File: src/rtl/wb_stage_pkg.sv
// Shared encodings for the write-back stage: source select, load size and
// fixed constants used by wb_stage and its load alignment helper.
package wb_stage_pkg;

    typedef enum logic [1:0] {
        WB_ALU  = 2'd0,
        WB_MEM  = 2'd1,
        WB_LINK = 2'd2,
        WB_RSVD = 2'd3
    } wb_sel_e;

    typedef enum logic [1:0] {
        LD_B    = 2'd0,
        LD_H    = 2'd1,
        LD_W    = 2'd2,
        LD_RSVD = 2'd3
    } ld_size_e;

    localparam logic [4:0]  REG_ZERO    = 5'd0;
    localparam logic [31:0] LINK_OFFSET = 32'd8;

endpackage

File: src/rtl/wb_stage_load_align.sv
// Combinational little-endian load extraction with sign/zero extension and
// misalignment detection; the reserved size encoding behaves as a word load.
module wb_stage_load_align
    import wb_stage_pkg::*;
#(
    parameter int XLEN = 32
) (
    input  logic [XLEN-1:0] read_data_i,
    input  logic [1:0]      off_i,
    input  ld_size_e        ld_size_i,
    input  logic            ld_unsigned_i,
    output logic [XLEN-1:0] data_o,
    output logic            misaligned_o
);

    logic [7:0]  byte_v;
    logic [15:0] half_v;

    always_comb begin
        byte_v = read_data_i[7:0];
        case (off_i)
            2'd0:    byte_v = read_data_i[7:0];
            2'd1:    byte_v = read_data_i[15:8];
            2'd2:    byte_v = read_data_i[23:16];
            default: byte_v = read_data_i[31:24];
        endcase
        half_v = off_i[1] ? read_data_i[31:16] : read_data_i[15:0];
    end

    always_comb begin
        data_o       = read_data_i;
        misaligned_o = 1'b0;
        case (ld_size_i)
            LD_B: begin
                data_o = {{(XLEN-8){~ld_unsigned_i & byte_v[7]}}, byte_v};
            end
            LD_H: begin
                data_o       = {{(XLEN-16){~ld_unsigned_i & half_v[15]}}, half_v};
                misaligned_o = off_i[0];
            end
            default: begin
                data_o       = read_data_i;
                misaligned_o = (off_i != 2'd0);
            end
        endcase
    end

endmodule

File: src/rtl/wb_stage.sv
// Write-back stage: MEM/WB register, source select, register-file write port,
// retired counter and sticky fault. Optional trace outputs under WB_TRACE_EN.
module wb_stage
    import wb_stage_pkg::*;
#(
    parameter int XLEN  = 32,
    parameter int CNT_W = 32
) (
    input  logic             clk,
    input  logic             rst,
    input  logic             MEMtoWB_valid,
    input  logic [31:0]      MEMtoWB_PC,
    input  logic [XLEN-1:0]  MEMtoWB_ALUResult,
    input  logic [XLEN-1:0]  MEMtoWB_ReadData,
    input  logic [4:0]       MEMtoWB_Rd,
    input  logic             MEMtoWB_RegWrite,
    input  logic [1:0]       MEMtoWB_WBSel,
    input  logic [1:0]       MEMtoWB_LdSize,
    input  logic             MEMtoWB_LdUnsigned,
    input  logic             stall,
    input  logic             flush,
    output logic [4:0]       writeReg,
    output logic [XLEN-1:0]  writeData,
    output logic             RegWrite,
    output logic [CNT_W-1:0] retired,
    output logic             fault
`ifdef WB_TRACE_EN
    ,
    output logic             trace_valid,
    output logic [31:0]      trace_PC,
    output logic [4:0]       trace_Rd,
    output logic [XLEN-1:0]  trace_Data
`endif
);

    logic            valid_q;
    logic [31:0]     pc_q;
    logic [XLEN-1:0] alu_q;
    logic [XLEN-1:0] rdata_q;
    logic [4:0]      rd_q;
    logic            rw_q;
    wb_sel_e         wbsel_q;
    ld_size_e        ldsize_q;
    logic            ldu_q;

    logic [CNT_W-1:0] retired_q, retired_d;
    logic             fault_q, fault_d;

    logic [XLEN-1:0] load_data;
    logic            ld_misaligned;
    logic            misaligned;
    logic            advance;
    logic [31:0]     link_pc;
    logic [XLEN-1:0] wdata;

    // MEM/WB register: flush inserts a bubble, stall holds the entry
    always_ff @(posedge clk) begin
        if (rst) begin
            valid_q  <= 1'b0;
            pc_q     <= '0;
            alu_q    <= '0;
            rdata_q  <= '0;
            rd_q     <= '0;
            rw_q     <= 1'b0;
            wbsel_q  <= WB_ALU;
            ldsize_q <= LD_B;
            ldu_q    <= 1'b0;
        end else if (flush) begin
            valid_q <= 1'b0;
            rw_q    <= 1'b0;
        end else if (!stall) begin
            valid_q  <= MEMtoWB_valid;
            pc_q     <= MEMtoWB_PC;
            alu_q    <= MEMtoWB_ALUResult;
            rdata_q  <= MEMtoWB_ReadData;
            rd_q     <= MEMtoWB_Rd;
            rw_q     <= MEMtoWB_RegWrite;
            wbsel_q  <= wb_sel_e'(MEMtoWB_WBSel);
            ldsize_q <= ld_size_e'(MEMtoWB_LdSize);
            ldu_q    <= MEMtoWB_LdUnsigned;
        end
    end

    wb_stage_load_align #(
        .XLEN(XLEN)
    ) u_load_align (
        .read_data_i   (rdata_q),
        .off_i         (alu_q[1:0]),
        .ld_size_i     (ldsize_q),
        .ld_unsigned_i (ldu_q),
        .data_o        (load_data),
        .misaligned_o  (ld_misaligned)
    );

    // An entry writes and retires only in the cycle it leaves the stage
    always_comb begin
        misaligned = (wbsel_q == WB_MEM) & ld_misaligned;
        advance    = valid_q & ~stall & ~rst;
        link_pc    = pc_q + LINK_OFFSET;
        wdata      = '0;
        case (wbsel_q)
            WB_ALU:  wdata = alu_q;
            WB_MEM:  wdata = load_data;
            WB_LINK: wdata = XLEN'(link_pc);
            default: wdata = '0;
        endcase
        retired_d = retired_q + CNT_W'(advance);
        fault_d   = fault_q | (valid_q & (misaligned | (wbsel_q == WB_RSVD)));
    end

    always_ff @(posedge clk) begin
        if (rst) begin
            retired_q <= '0;
            fault_q   <= 1'b0;
        end else begin
            retired_q <= retired_d;
            fault_q   <= fault_d;
        end
    end

    assign writeReg  = rd_q;
    assign writeData = wdata;
    assign RegWrite  = advance & rw_q & (rd_q != REG_ZERO) & ~misaligned;
    assign retired   = retired_q;
    assign fault     = fault_q;

`ifdef WB_TRACE_EN
    logic            trace_valid_q;
    logic [31:0]     trace_pc_q;
    logic [4:0]      trace_rd_q;
    logic [XLEN-1:0] trace_data_q;

    always_ff @(posedge clk) begin
        if (rst) begin
            trace_valid_q <= 1'b0;
            trace_pc_q    <= '0;
            trace_rd_q    <= '0;
            trace_data_q  <= '0;
        end else if (advance) begin
            trace_valid_q <= 1'b1;
            trace_pc_q    <= pc_q;
            trace_rd_q    <= rd_q;
            trace_data_q  <= wdata;
        end else begin
            trace_valid_q <= 1'b0;
        end
    end

    assign trace_valid = trace_valid_q;
    assign trace_PC    = trace_pc_q;
    assign trace_Rd    = trace_rd_q;
    assign trace_Data  = trace_data_q;
`endif

endmodule

File: config.mk
export PLATFORM = asap7
export DESIGN_NAME = wb_stage
export DESIGN_NICKNAME = d
export VERILOG_FILES = /design/src/rtl/wb_stage_pkg.sv /design/src/rtl/wb_stage_load_align.sv /design/src/rtl/wb_stage.sv
export SDC_FILE = /design/constraint.sdc
export NUM_CORES = 1
export LEC_CHECK = 0
export ABC_CLOCK_PERIOD_IN_PS = 530
export BUFFER_PORTS_ARGS = -buffer_cell BUFx4_ASAP7_75t_R
export CAP_MARGIN = 25
export CELL_PAD_IN_SITES_DETAIL_PLACEMENT = 2
export CELL_PAD_IN_SITES_GLOBAL_PLACEMENT = 2
export CORE_ASPECT_RATIO = 0.8
export CORE_UTILIZATION = 32
export CORNER = WC
export CTS_BUF_LIST = BUFx16f_ASAP7_75t_R
export DETAILED_ROUTE_END_ITERATION = 16
export HOLD_SLACK_MARGIN = 2.0
export PLACE_DENSITY_LB_ADDON = 0.15
export SLEW_MARGIN = 30
export SYNTH_ARGS = -nofsm -noshare
export SYNTH_HDL_FRONTEND = slang
export SYNTH_SLANG_ARGS = --single-unit
export TNS_END_PERCENT = 30
File: constraint.sdc
# times in ps, capacitances in fF
create_clock -name clk -period 530 [get_ports clk]
set_input_delay 26.5 -clock clk [delete_from_list [all_inputs] [get_ports clk]]
set_output_delay 26.5 -clock clk [all_outputs]
set_load 1 [all_outputs]
[Word level (Yosys, flattened, before mapping)]
Cells that the tools add are included.
Cells by class
  add/subtract/negate cells: 2
  equality and inequality tests: 6
  muxes and demuxes: 5
  bitwise gates (word level): 16
  reductions and logical operators: 7
Operators with widths (count)
  case mux 32 bit (3 select lines): 1
  case mux 32 bit (2 select lines): 1
  adder 32 x 1 -> 32 bit: 1
  adder 32 x 4 -> 32 bit, second input constant: 1
  case mux 8 bit (3 select lines): 1
  two-way mux 16 bit: 1
  bitwise AND 1 bit: 9
  equality test 2 x 1 -> 1 bit, second input constant: 3
  equality test 2 bit, second input constant: 3
  logical NOT 2 bit: 3
  NOT 1 bit: 5
  nonzero test 5 bit: 1
  OR 1 bit: 2
  case mux 1 bit (2 select lines): 1
  AND reduction 2 bit: 1
  nonzero test 2 bit: 1
  OR reduction 2 bit: 1
Word-level totals
  register bits after elaboration: 141

[Longest topological paths before layout]
Gate-level depths: netlist of run 1.
  word-level depth: 6
  mapped depth: 10

[By module]
From an unflattened synthesis of run 1, not the netlist that was laid out.
Second synthesis, totals
  cell total of the unflattened synthesis: 1020
  area, all modules: 121.422 um^2
Modules (own cells, without submodules)
  wb_stage: instances 1, cells each 894, area an instance 108.475 um^2, seq. area each 41.116 um^2
  wb_stage_load_align: instances 1, cells each 126, area an instance 12.947 um^2, seq. area each 0.000 um^2

[Worst setup path after synthesis of run 1]
Ideal clock, no wire load.
  path type: register to output
  start: register pc_q[3]
  end: output port writeData[31]
  data arrival time: 544.0 ps
  required time: 503.5 ps
  slack: -40.5 ps
  cell stages (with the launch flop): 8
  cell sequence: DFFHQNx1 OR5x2 OR3x2 OR4x2 OR5x1 XOR2x2 AO32x1 BUFx3
Between the ends
  word-level cells in the longest chain between the ends: 2
Ends and longest elaborated chain
  start, declared: RTL line wb_stage.sv:37  | logic [31:0] pc_q;
  start signal, assigned: RTL line wb_stage.sv:73  | pc_q <= MEMtoWB_PC;
  adder 32 x 4 -> 32 bit: RTL line wb_stage.sv:99  | link_pc = pc_q + LINK_OFFSET;
  case mux 32 bit (3 select lines): RTL line wb_stage.sv:101  | case (wbsel_q)
  end, declared: RTL line wb_stage.sv:23  | output logic [XLEN-1:0] writeData,
No other way between the ends.

[Worst setup path after layout of run 1]
  start: register pc_q[6]
  end: output port writeData[31]
Same word-level chain as after synthesis.

==> summary.txt, run 1 <==
Run status
  • Status: finished with violations
  • Violated checks: setup timing

Finish
  • Final net count: 1178
  • Fraction of layout cells with a size suffix above 1: 48.1%
  • End-of-flow core utilization: 39.7%
  • Storage cell area: 41.2 µm²
  • Antenna Diode Count: 0
  • Fill cell total of the finished layout: 2124
  • Area grow syn2layout: 22.1%
  • Multi-input logic area: 56.6 µm²

Setup path
  • CP max-delay cell: OR5x2
  • CP peak stage delay: 90 ps
  • Critical R2R Capture: retired[15]$_SDFF_PP0_
  • Critical path capture point type: output port
  • Crit path arrival time: 605 ps
  • CP delay by family, top: simple AND/OR/NAND/NOR gates
  • RR Startpoint: retired[0]$_SDFF_PP0_
  • Worst-path maximum fanout: 3
  • Stages on the worst setup path: 7
  • Startpoint class of the critical path: register
  • Bufs and invs on worst path: 1
  • Critical path origin: pc_q[6]$_SDFFE_PP0P_
  • FF-to-FF path depth: 6
  • Crit Path Category: reg2out
  • Crit path cell chain: OR5x2 -> OR3x2 -> OR4x2 -> OR5x1 -> XOR2x2 -> AO32x1 -> BUFx4f
  • Critical Path RT: 503 ps
  • FF-to-FF setup slack: 39 ps

Power
  • Power Dens Cells: 5250 nW/µm²
  • LEAKAGE: 1920 nW
  • Power, Total: 0.737 mW
  • Peak supply drop: 2820 µV

Timing
  • Post-Route Setup TNS: -1270 ps
  • Setup repair after global routing missed its margin: yes
  • Clock Skews: 6.72 ps
  • Final hold violation count: 0
  • Setup violations, final: 24
  • Final slew viol count: 0
  • Final Cycle Share: 119%
  • Max Freq: 1580 MHz
  • Final Hold Slack: 6.06 ps
  • Fin crit period: 632 ps
  • Fin worst setup slack: -102 ps
  • Slew @ Worst Pin: 203 ps
  • Worst slew margin: 36.4%

Clocking
  • Later-pin clock latency in the skew report: 83 ps
  • CTS sink count: 141
  • CTS H-tree depth: 4
  • TritonCTS Buffers: 17
  • CTS tree: done
  • CTS root buf: BUFx16f
  • Clock buffer depth: 2
  • Clock transition at path regs: 18 ps

Placed design
  • Post-place setup slack: -29.6 ps
  • HPWL Detailed: 2480 µm
  • Placer Congestion: 0.539
  • Input/output buffers: 182

GRT
  • First-pass GRT wire length: 4820 µm
  • Pin count of the biggest net entering global routing: 73
  • Gr usage total: 8.92%
  • Grt M4 use: 2.85%
  • Busiest grt layer: M2
  • Global route overflow: 0
  • GR Util M2: 23.6%
  • Vias in the first global route: 8229
  • M3 GRT Util: 15.4%

Floorplan
  • Ports: 183
  • Core Box Area: 353 µm²
  • Initial Utilization: 32.5%
  • DIE WIDTH: 23.2 µm
  • Row cnt: 62
  • Die ar.: 439 µm²
  • Die Y: 19.0 µm

Yosys
  • Largest family of logic cells by synthesized area: compound AO/OA/AOI/OAI gates
  • Simple-gate share of the synthesized area: 22.3%
  • Adder-cell share of the synthesized area: 0%
  • XOR/XNOR share of the synthesized area: 2.39%
  • Syn_area_per_cell: 0.122 µm²
  • Cell count after synthesis: 943
  • Synth Net Count: 1055
  • #FFs+latches synth: 141
  • Sequential area share after synthesis: 35.8%
  • Synth Cell Area: 115 µm²
  • Synth cell types: 34
  • Compound-Gate Fraction of Synth Area: 24.5%
  • Warnings, synthesis: 1

Routing
  • WL final: 3240 µm
  • Total number of vias: 8663
  • Post-DRT Antenna Nets: 0
  • M4 routed WL: 168 µm
  • First-pass DRT Iterations: 3
  • Initial drt markers: 271
  • Vias per inst: 7.20
  • M3 WL post-DR: 1380 µm
  • DRC viols: 0
  • DR WL/cell: 2.69 µm
  • M2 WL: 1590 µm

Worst hold path
  • Hold Crit Class: in2reg
  • Hold Path Stages: 2
  • Hold Startpoint: MEMtoWB_ALUResult[5]
  • Hold Path End: alu_q[5]$_SDFFE_PP0P_

Run
  • Max-cap violations: 0
==> synth_stat cells <==
| cell type | instances | share of area, % |
|---|---|---|
| INVx1 | 54 | 2.1 |
| OA211x2 | 112 | 11 |
| OAI22x1 | 9 | 1.1 |
| BUFx6f | 1 | 0.13 |
| AO221x1 | 4 | 0.51 |
| NOR2x1 | 6 | 0.46 |
| AO21x1 | 14 | 1.1 |
| AO33x2 | 1 | 0.13 |
| OR3x2 | 1 | 0.089 |
| OR2x2 | 16 | 1.2 |
| AOI221x1 | 1 | 0.18 |
| OR3x1 | 43 | 3.3 |
| DFFHQNx1 | 141 | 36 |
| OA22x2 | 4 | 0.51 |
| BUFx2 | 196 | 12 |
| AOI21x1 | 17 | 1.7 |
| AO32x1 | 33 | 3.3 |
| AO22x1 | 3 | 0.34 |
| AND3x1 | 26 | 2.0 |
| XNOR2x1 | 1 | 0.15 |
| AND5x1 | 1 | 0.10 |
| XNOR2x2 | 5 | 0.70 |
| OR5x1 | 7 | 0.71 |
| OR5x2 | 1 | 0.11 |
| AND2x2 | 15 | 1.1 |
| XOR2x2 | 11 | 1.5 |
| OA21x2 | 7 | 0.62 |
| NAND2x1 | 163 | 12 |
| INVx2 | 2 | 0.10 |
| OAI21x1 | 35 | 3.6 |
| OR4x1 | 8 | 0.71 |
| BUFx5 | 1 | 0.10 |
| BUFx3 | 3 | 0.23 |
| OR4x2 | 1 | 0.10 |
==> worst reg2reg max path, delay by kind of cell, from the launching register on <==
family | cells | stage delay [ps]
simple gates | 5 | 346
flops | 1 | 80
compound gates | 1 | 41
==> layout by cell type, fill, tap and decap left out, drive strengths merged <==
cell,n
OR4,9
OA211,112
AOI21,17
AO221,4
AND5,1
AO33,1
INV,68
OR3,44
OR2,16
XOR2,11
BUF,325
AO32,33
OA22,4
OA21,7
AO21,14
DFFHQN,141
OAI21,35
OAI22,9
OR5,8
AND3,26
XNOR2,6
NAND2,163
AO22,3
AOI221,1
AND2,15
NOR2,6
==> cell families (layout without fill, tap and decap cells) <==
family | count (synthesis) | in the layout
buffers and inverters | 257 | 393
xor gates and xnor gates | 17 | 17
AOI/OAI and AO/OA | 240 | 240
and+or+nand+nor | 288 | 288
DFF | 141 | 141
==> how the worst max path moves through the flow <==
stage | to | slack [ps]
2_1_floorplan | writeData[31] | -41
3_3_place_gp | writeData[31] | -25
3_5_place_dp | writeData[31] | -30
4_1_cts | writeData[31] | -120
5_1_grt | writeData[31] | -123
6_report | writeData[31] | -102
==> sequential cells by signal (all words and copies together), names as in the netlist, 2 cells and up <==
name,count
alu_q,32
pc_q,32
rdata_q,32
retired,32
writeReg,5
ldsize_q,2
wbsel_q,2
==> through the flow <==
step	instances	cell area, µm²
2_1_floorplan	943	115
3_3_place_gp	1121	128
3_5_place_dp	1123	129
4_1_cts	1198	140
5_1_grt	1203	140
6_report	1203	140
==> what timing repair did <==
action	in CTS	in global routing
pin swaps	19	19
endpoints found under the hold margin	39	1
resized for setup	26	14
setup buffers	4	5
endpoints found under the setup margin	32	32
hold buffers	39	1
==> routing by layer <==
layer	share of wire, %	vias to the layer above
M7	0	-
M6	0	0
M5	3.1	0
M4	5.2	118
M3	43	326
M2	49	4830
M1	-	3389
==> power breakdown <==
part	internal (mW)	total (mW)	leakage, nW	switching [mW]
clock	0.209	0.327	156	0.119
combinational	0.0741	0.130	1380	0.0549
sequential	0.265	0.279	383	0.0132
==> layout make-up <==
class                   count  area share, %
multi-input cells         545           40.3
flip-flops and latches    141           29.3
repair buffers            305           20.7
clock buffers              20           4.57
well taps                 124           2.58
inverters                  56           1.82
clock inverters            12          0.675
Note: power is estimated with default switching activity, not from simulation.
==> run 2: changes to the inputs <==
Settings changed: RECOVER_POWER set to 50.
==> summary.txt, run 2 (same netlist as run 1, synthesis figures left out) <==
Placed design
  • Input/output buffers: 182 (unchanged)
  • HPWL Detailed: 2480 µm (unchanged)
  • Post-place setup slack: -29.6 ps (unchanged)
  • Placer Congestion: 0.539 (unchanged)

Power
  • Peak supply drop: 2820 µV (about the same)
  • Power, Total: 0.737 mW (about the same)
  • LEAKAGE: 1910 nW (was 1920 nW)
  • Power Dens Cells: 5250 nW/µm² (about the same)

Floorplan
  • Row cnt: 62 (unchanged)
  • Die ar.: 439 µm² (unchanged)
  • Ports: 183 (unchanged)
  • DIE WIDTH: 23.2 µm (unchanged)
  • Initial Utilization: 32.5% (unchanged)
  • Core Box Area: 353 µm² (unchanged)
  • Die Y: 19.0 µm (unchanged)

Routing
  • WL final: 3240 µm (about the same)
  • DR WL/cell: 2.69 µm (about the same)
  • Vias per inst: 7.20 (about the same)
  • DRC viols: 0 (unchanged)
  • First-pass DRT Iterations: 3 (unchanged)
  • Total number of vias: 8664 (was 8663)
  • Initial drt markers: 271 (unchanged)
  • Post-DRT Antenna Nets: 0 (unchanged)

Setup path
  • Crit path arrival time: 605 ps (about the same)
  • Crit path cell chain: OR5x2 -> OR3x2 -> OR4x2 -> OR5x1 -> XOR2x2 -> AO32x1 -> BUFx4f (unchanged)
  • CP delay by family, top: simple AND/OR/NAND/NOR gates (unchanged)
  • CP peak stage delay: 90 ps (about the same)
  • RR Startpoint: retired[0]$_SDFF_PP0_ (unchanged)
  • Critical path capture point type: output port (unchanged)
  • Worst-path maximum fanout: 3 (unchanged)
  • Critical Path RT: 503 ps (about the same)
  • Startpoint class of the critical path: register (unchanged)
  • Bufs and invs on worst path: 1 (unchanged)
  • Critical path origin: pc_q[6]$_SDFFE_PP0P_ (unchanged)
  • CP max-delay cell: OR5x2 (unchanged)
  • Crit Path Category: reg2out (unchanged)

Clocking
  • CTS root buf: BUFx16f (unchanged)
  • CTS sink count: 141 (unchanged)
  • Clock buffer depth: 2 (unchanged)
  • CTS tree: done (unchanged)
  • CTS H-tree depth: 4 (unchanged)
  • Clock transition at path regs: 18 ps (about the same)
  • Later-pin clock latency in the skew report: 83 ps (about the same)
  • TritonCTS Buffers: 17 (unchanged)

Timing
  • Final slew viol count: 73 (was 0)
  • Fin worst setup slack: -102 ps (unchanged)
  • Setup violations, final: 24 (unchanged)
  • Clock Skews: 6.72 ps (about the same)
  • Setup repair after global routing missed its margin: yes (unchanged)
  • Fin crit period: 632 ps (unchanged)
  • Final hold violation count: 0 (unchanged)
  • Post-Route Setup TNS: -1270 ps (about the same)
  • Max Freq: 1580 MHz (unchanged)
  • Slew @ Worst Pin: 368 ps (was 203 ps)
  • Final Cycle Share: 119% (unchanged)
  • Final Hold Slack: 6.06 ps (about the same)
  • Worst slew margin: -15.0% (was 36.4%)

Run status
  • Violated checks: slew limit, setup timing (was setup timing)
  • Status: finished with violations (unchanged)

Worst hold path
  • Hold Crit Class: in2reg (unchanged)
  • Hold Startpoint: MEMtoWB_ALUResult[5] (unchanged)

Finish
  • Most common cell after layout, fill and taps aside: BUFx4 (unchanged)
  • Area grow syn2layout: 22.1% (about the same)
  • Final net count: 1178 (unchanged)
  • Antenna Diode Count: 0 (unchanged)
  • Commonest non-fill, non-tap cells in the layout: 169 x BUFx4, 162 x NAND2x1, 138 x DFFHQNx1 (unchanged)
  • End-of-flow core utilization: 39.7% (about the same)
  • Fraction of layout cells with a size suffix above 1: 48.1% (unchanged)

GRT
  • Global route overflow: 0 (unchanged)
  • Pin count of the biggest net entering global routing: 73 (unchanged)
  • First-pass GRT wire length: 4820 µm (unchanged)
  • Vias in the first global route: 8229 (unchanged)
  • Gr usage total: 8.92% (unchanged)

Run
  • Max-cap violations: 0 (unchanged)
## run 2: cell count changes in the layout (fill, tap and decap cells not counted)
cell,change
BUFx2,+2
BUFx3,-2
INVx2,+1
INVx4,-1
## run 2: metal layers
metal / routed length, µm / global-route usage (%)
M2: 1590 / 23.6
M3: 1380 / 15.4
M4: 168 / 2.85
M5: 100 / 2.15
M6: 0 / 0
M7: 0 / 0
## run 2: timing repair
item | 4_1_cts | 5_1_grt
hold buffers | 39 | 1
setup buffers | 4 | 5
setup endpoints to repair | 32 | 32
pin swaps | 19 | 19
endpoints found under the hold margin | 39 | 1
resized for setup | 26 | 14
gates cloned | 0 | 0
## run 2: worst paths after layout
check	cells past startpoint	slack, ps	to
worst max register to register	6	39	retired[15]$_SDFF_PP0_
worst min-delay path	2	6	alu_q[5]$_SDFFE_PP0P_
worst min register to register	1	79	fault$_SDFF_PP0_
worst max-delay path	7	-102	writeData[31]
## run 2: where the power goes
part	internal, mW	switching, mW	total (mW)
registers	0.265	0.0132	0.279
logic	0.0742	0.0549	0.130
clock network	0.209	0.119	0.327
total	0.548	0.187	0.737
## run 2: stage by stage
stage | instances | cell area [µm²]
2_1_floorplan | 943 | 115
3_3_place_gp | 1121 | 128
3_5_place_dp | 1123 | 129
4_1_cts | 1198 | 140
5_1_grt | 1203 | 140
6_report | 1203 | 140
## run 2: cell type report
type                    instances  area (µm²)
clock buffers                  20        6.42
well taps                     124        3.62
multi-input cells             545        56.6
clock inverters                12       0.948
repair buffers                305        29.0
fillers                      2125         213
flip-flops and latches        141        41.2
inverters                      56        2.52
==> run 3: changes to the inputs <==
Settings changed: ABC_AREA set to 1.
==> summary.txt, run 3 <==
Timing
  • Post-Route Setup TNS: 0 ps (was -1270 ps)
  • Setup violations, final: 0 (was 24)
  • Final slew viol count: 74 (was 73)
  • Worst slew margin: -32.1% (was -15.0%)
  • Final Cycle Share: 99.6% (was 119%)
  • Final hold violation count: 0 (unchanged)
  • Max Freq: 1890 MHz (was 1580 MHz)
  • Slew @ Worst Pin: 423 ps (was 368 ps)
  • Final Hold Slack: 7.56 ps (was 6.06 ps)
  • Clock Skews: 16.0 ps (was 6.72 ps)
  • Setup repair after global routing missed its margin: yes (unchanged)
  • Fin crit period: 528 ps (was 632 ps)

Run
  • Max-cap violations: 0 (unchanged)

Setup path
  • Critical Path RT: 503 ps (about the same)
  • Bufs and invs on worst path: 2 (was 1)
  • Crit path arrival time: 501 ps (was 605 ps)
  • CP peak stage delay: 115 ps (was 90 ps)
  • Worst-path maximum fanout: 7 (was 3)
  • CP delay by family, top: simple AND/OR/NAND/NOR gates (unchanged)
  • Crit Path Category: reg2out (unchanged)
  • Crit path cell chain: NAND2x1 -> OAI21x1 -> NOR2x1 -> OAI21x1 -> BUFx6f -> NAND3x2 -> AOI21x1 -> NAND2x1 -> BUFx4f (was OR5x2 -> OR3x2 -> OR4x2 -> OR5x1 -> XOR2x2 -> AO32x1 -> BUFx4f)
  • Startpoint class of the critical path: register (unchanged)
  • CP max-delay cell: DFFHQNx2 (was OR5x2)
  • Critical path capture point type: output port (unchanged)

Yosys
  • Primary FF master, synth: DFFHQNx1 (unchanged)
  • Synth Net Count: 1290 (was 1055)
  • Most frequent cell after synthesis: BUFx2 (unchanged)
  • Commonest cells in the synthesized netlist: 171 x BUFx2, 154 x INVx1, 141 x DFFHQNx1 (was 196 x BUFx2, 163 x NAND2x1, 141 x DFFHQNx1)
  • Warnings, synthesis: 1 (unchanged)
  • Leading area contributor after synthesis: DFFHQNx1 (unchanged)
  • Sequential area share after synthesis: 30.7% (was 35.8%)
  • Syn_area_per_cell: 0.114 µm² (was 0.122 µm²)
  • #FFs+latches synth: 141 (unchanged)
  • Async SR Flop Fraction: 0% (unchanged)
  • Cell count after synthesis: 1178 (was 943)
  • Top cells by area, synth: DFFHQNx1 31%, OA211x2 9.4%, BUFx2 9.3% (was DFFHQNx1 36%, BUFx2 12%, NAND2x1 12%)
  • Synth Cell Area: 134 µm² (was 115 µm²)
  • Synth cell types: 37 (was 34)
  • Share of the synthesized area in the top cell type: 30.7% (was 35.8%)

Clocking
  • Later-pin clock latency in the skew report: 93 ps (was 83 ps)
  • CTS H-tree depth: 4 (unchanged)
  • CTS sink count: 141 (unchanged)
  • CTS root buf: BUFx16f (unchanged)
  • Clock transition at path regs: 17 ps (was 18 ps)
  • CTS tree: done (unchanged)
  • TritonCTS Buffers: 17 (unchanged)
  • Clock buffer depth: 2 (unchanged)

Finish
  • Final std cells w/o fill: 1402 (was 1203)
  • Final net count: 1368 (was 1178)
  • Commonest non-fill, non-tap cells in the layout: 172 x BUFx4, 150 x INVx1, 137 x DFFHQNx1 (was 169 x BUFx4, 162 x NAND2x1, 138 x DFFHQNx1)
  • Fill cell total of the finished layout: 2514 (was 2125)
  • Most common cell after layout, fill and taps aside: BUFx4 (unchanged)
  • Antenna Diode Count: 0 (unchanged)
  • End-of-flow core utilization: 37.7% (was 39.7%)
  • Area grow syn2layout: 16.3% (was 22.1%)
  • Fraction of layout cells with a size suffix above 1: 36.8% (was 48.1%)

Floorplan
  • Die ar.: 504 µm² (was 439 µm²)
  • DIE WIDTH: 24.9 µm (was 23.2 µm)
  • Die Y: 20.3 µm (was 19.0 µm)
  • Initial Utilization: 32.4% (was 32.5%)
  • Core Box Area: 412 µm² (was 353 µm²)
  • Ports: 183 (unchanged)
  • Row cnt: 67 (was 62)

Power
  • LEAKAGE: 2040 nW (was 1910 nW)
  • Flop pwr share: 37.5% (was 37.9%)
  • Power, Total: 0.734 mW (was 0.737 mW)
  • Peak supply drop: 2390 µV (was 2820 µV)
  • Internal Power: 0.540 mW (was 0.548 mW)
  • Logic pwr share: 18.3% (was 17.7%)
  • Power Dens Cells: 4720 nW/µm² (was 5250 nW/µm²)
  • Net Sw Frac: 26.2% (was 25.3%)
  • Clock share of power: 44.1% (was 44.4%)
  • Psw: 0.192 mW (was 0.187 mW)

Placed design
  • Placer Congestion: 0.581 (was 0.539)
  • Input/output buffers: 182 (unchanged)
  • HPWL Detailed: 3020 µm (was 2480 µm)
  • Dpl cells: 1342 (was 1123)

Routing
  • Vias per inst: 7.34 (was 7.20)
  • First-pass DRT Iterations: 3 (unchanged)
  • DR WL/cell: 2.81 µm (was 2.69 µm)
  • WL final: 3940 µm (was 3240 µm)
  • Post-DRT Antenna Nets: 0 (unchanged)
  • DRC viols: 0 (unchanged)
  • Total number of vias: 10300 (was 8664)
  • Initial drt markers: 169 (was 271)

GRT
  • Vias in the first global route: 9750 (was 8229)
  • Gr usage total: 9.44% (was 8.92%)
  • Global route overflow: 0 (unchanged)
  • First-pass GRT wire length: 5790 µm (was 4820 µm)
  • Pin count of the biggest net entering global routing: 74 (was 73)

Worst hold path
  • Hold Crit Class: in2reg (unchanged)

Run status
  • Violated checks: slew limit (was slew limit, setup timing)
  • Status: finished with violations (unchanged)
==> run 3: changes by cell type after synthesis, sizes merged, moves of 13 or more <==
cell   delta
NAND3    +29
AOI21    +16
OR3      +64
NAND2    -38
INV     +108
NOR2     +91
AO32     -33
BUF      -25
OR2      -13
AO21     +28
==> run 3: worst paths after layout <==
check	startpoint	to	slack, ps	cells past startpoint
min	MEMtoWB_RegWrite	rw_q$_SDFFE_PP0N_	8	2
max	alu_q[1]$_SDFFE_PP0P_	writeData[30]	2	9
max reg2reg	valid_q$_SDFFE_PP0N_	retired[19]$_SDFF_PP0_	101	8
min reg2reg	fault$_SDFF_PP0_	fault$_SDFF_PP0_	79	1
==> run 3: power groups by stage <==
stage	Sequential (mW)	Clock (mW)	Combinational [mW]
detailed placement	0.283	0	0.129
global route	0.276	0.337	0.141
CTS	0.276	0.328	0.134
global placement	0.283	0	0.128
floorplan	0.279	0	0.100
finish	0.276	0.324	0.135
==> run 3: what timing repair did <==
action,4_1_cts,5_1_grt
endpoints found under the setup margin,30,32
pin swaps,8,20
hold buffers,2,0
setup buffers,16,11
resized for setup,18,18
hold endpoints to repair,3,0
==> run 3: cells by family after synthesis <==
family,after synthesis,synth area share (%)
buffers and inverters,340,15.5
xor gates and xnor gates,5,0.600
DFF,141,30.7
and+or+nand+nor,431,30.8
AOI/OAI and AO/OA,261,22.3
==> run 3: per-stage QoR <==
stage	area, µm²	setup WS, ps
2_1_floorplan	134	135
3_3_place_gp	145	31.6
3_5_place_dp	145	23.5
4_1_cts	154	-4.71
5_1_grt	156	-21.7
6_report	156	2.09
==> run 3: cell type report <==
| class | instances | area, µm² | share of cell area, % |
|---|---|---|---|
| multi-input combinational | 697 | 72.5 | 46.6 |
| sequential | 141 | 41.2 | 26.5 |
| timing repair buffer | 235 | 23.2 | 14.9 |
| inverter | 164 | 7.58 | 4.87 |
| clock buffer | 20 | 6.42 | 4.12 |
| tap | 134 | 3.91 | 2.51 |
| clock inverter | 11 | 0.744 | 0.478 |
==> run 3: metal layers <==
metal / up-vias / global-route usage, % / share of wire, % / routed length [µm]
M7: - / 0 / 0 / 0
M6: 0 / 0 / 0 / 0
M5: 0 / 2.24 / 3.1 / 121
M4: 131 / 2.88 / 7.2 / 283
M3: 503 / 16.4 / 42 / 1670
M2: 5711 / 24.8 / 47 / 1860
M1: 3944 / - / - / -
==> run 3: worst reg2reg max path, stage by stage (launching register included) <==
cell	delay, ps
DFFHQNx1	103
NOR3x2	49
NAND2x1	48
INVx1	31
NAND2x1	38
NOR2x1	52
NAND3x1	45
NAND2x1	21
NOR2x1	19
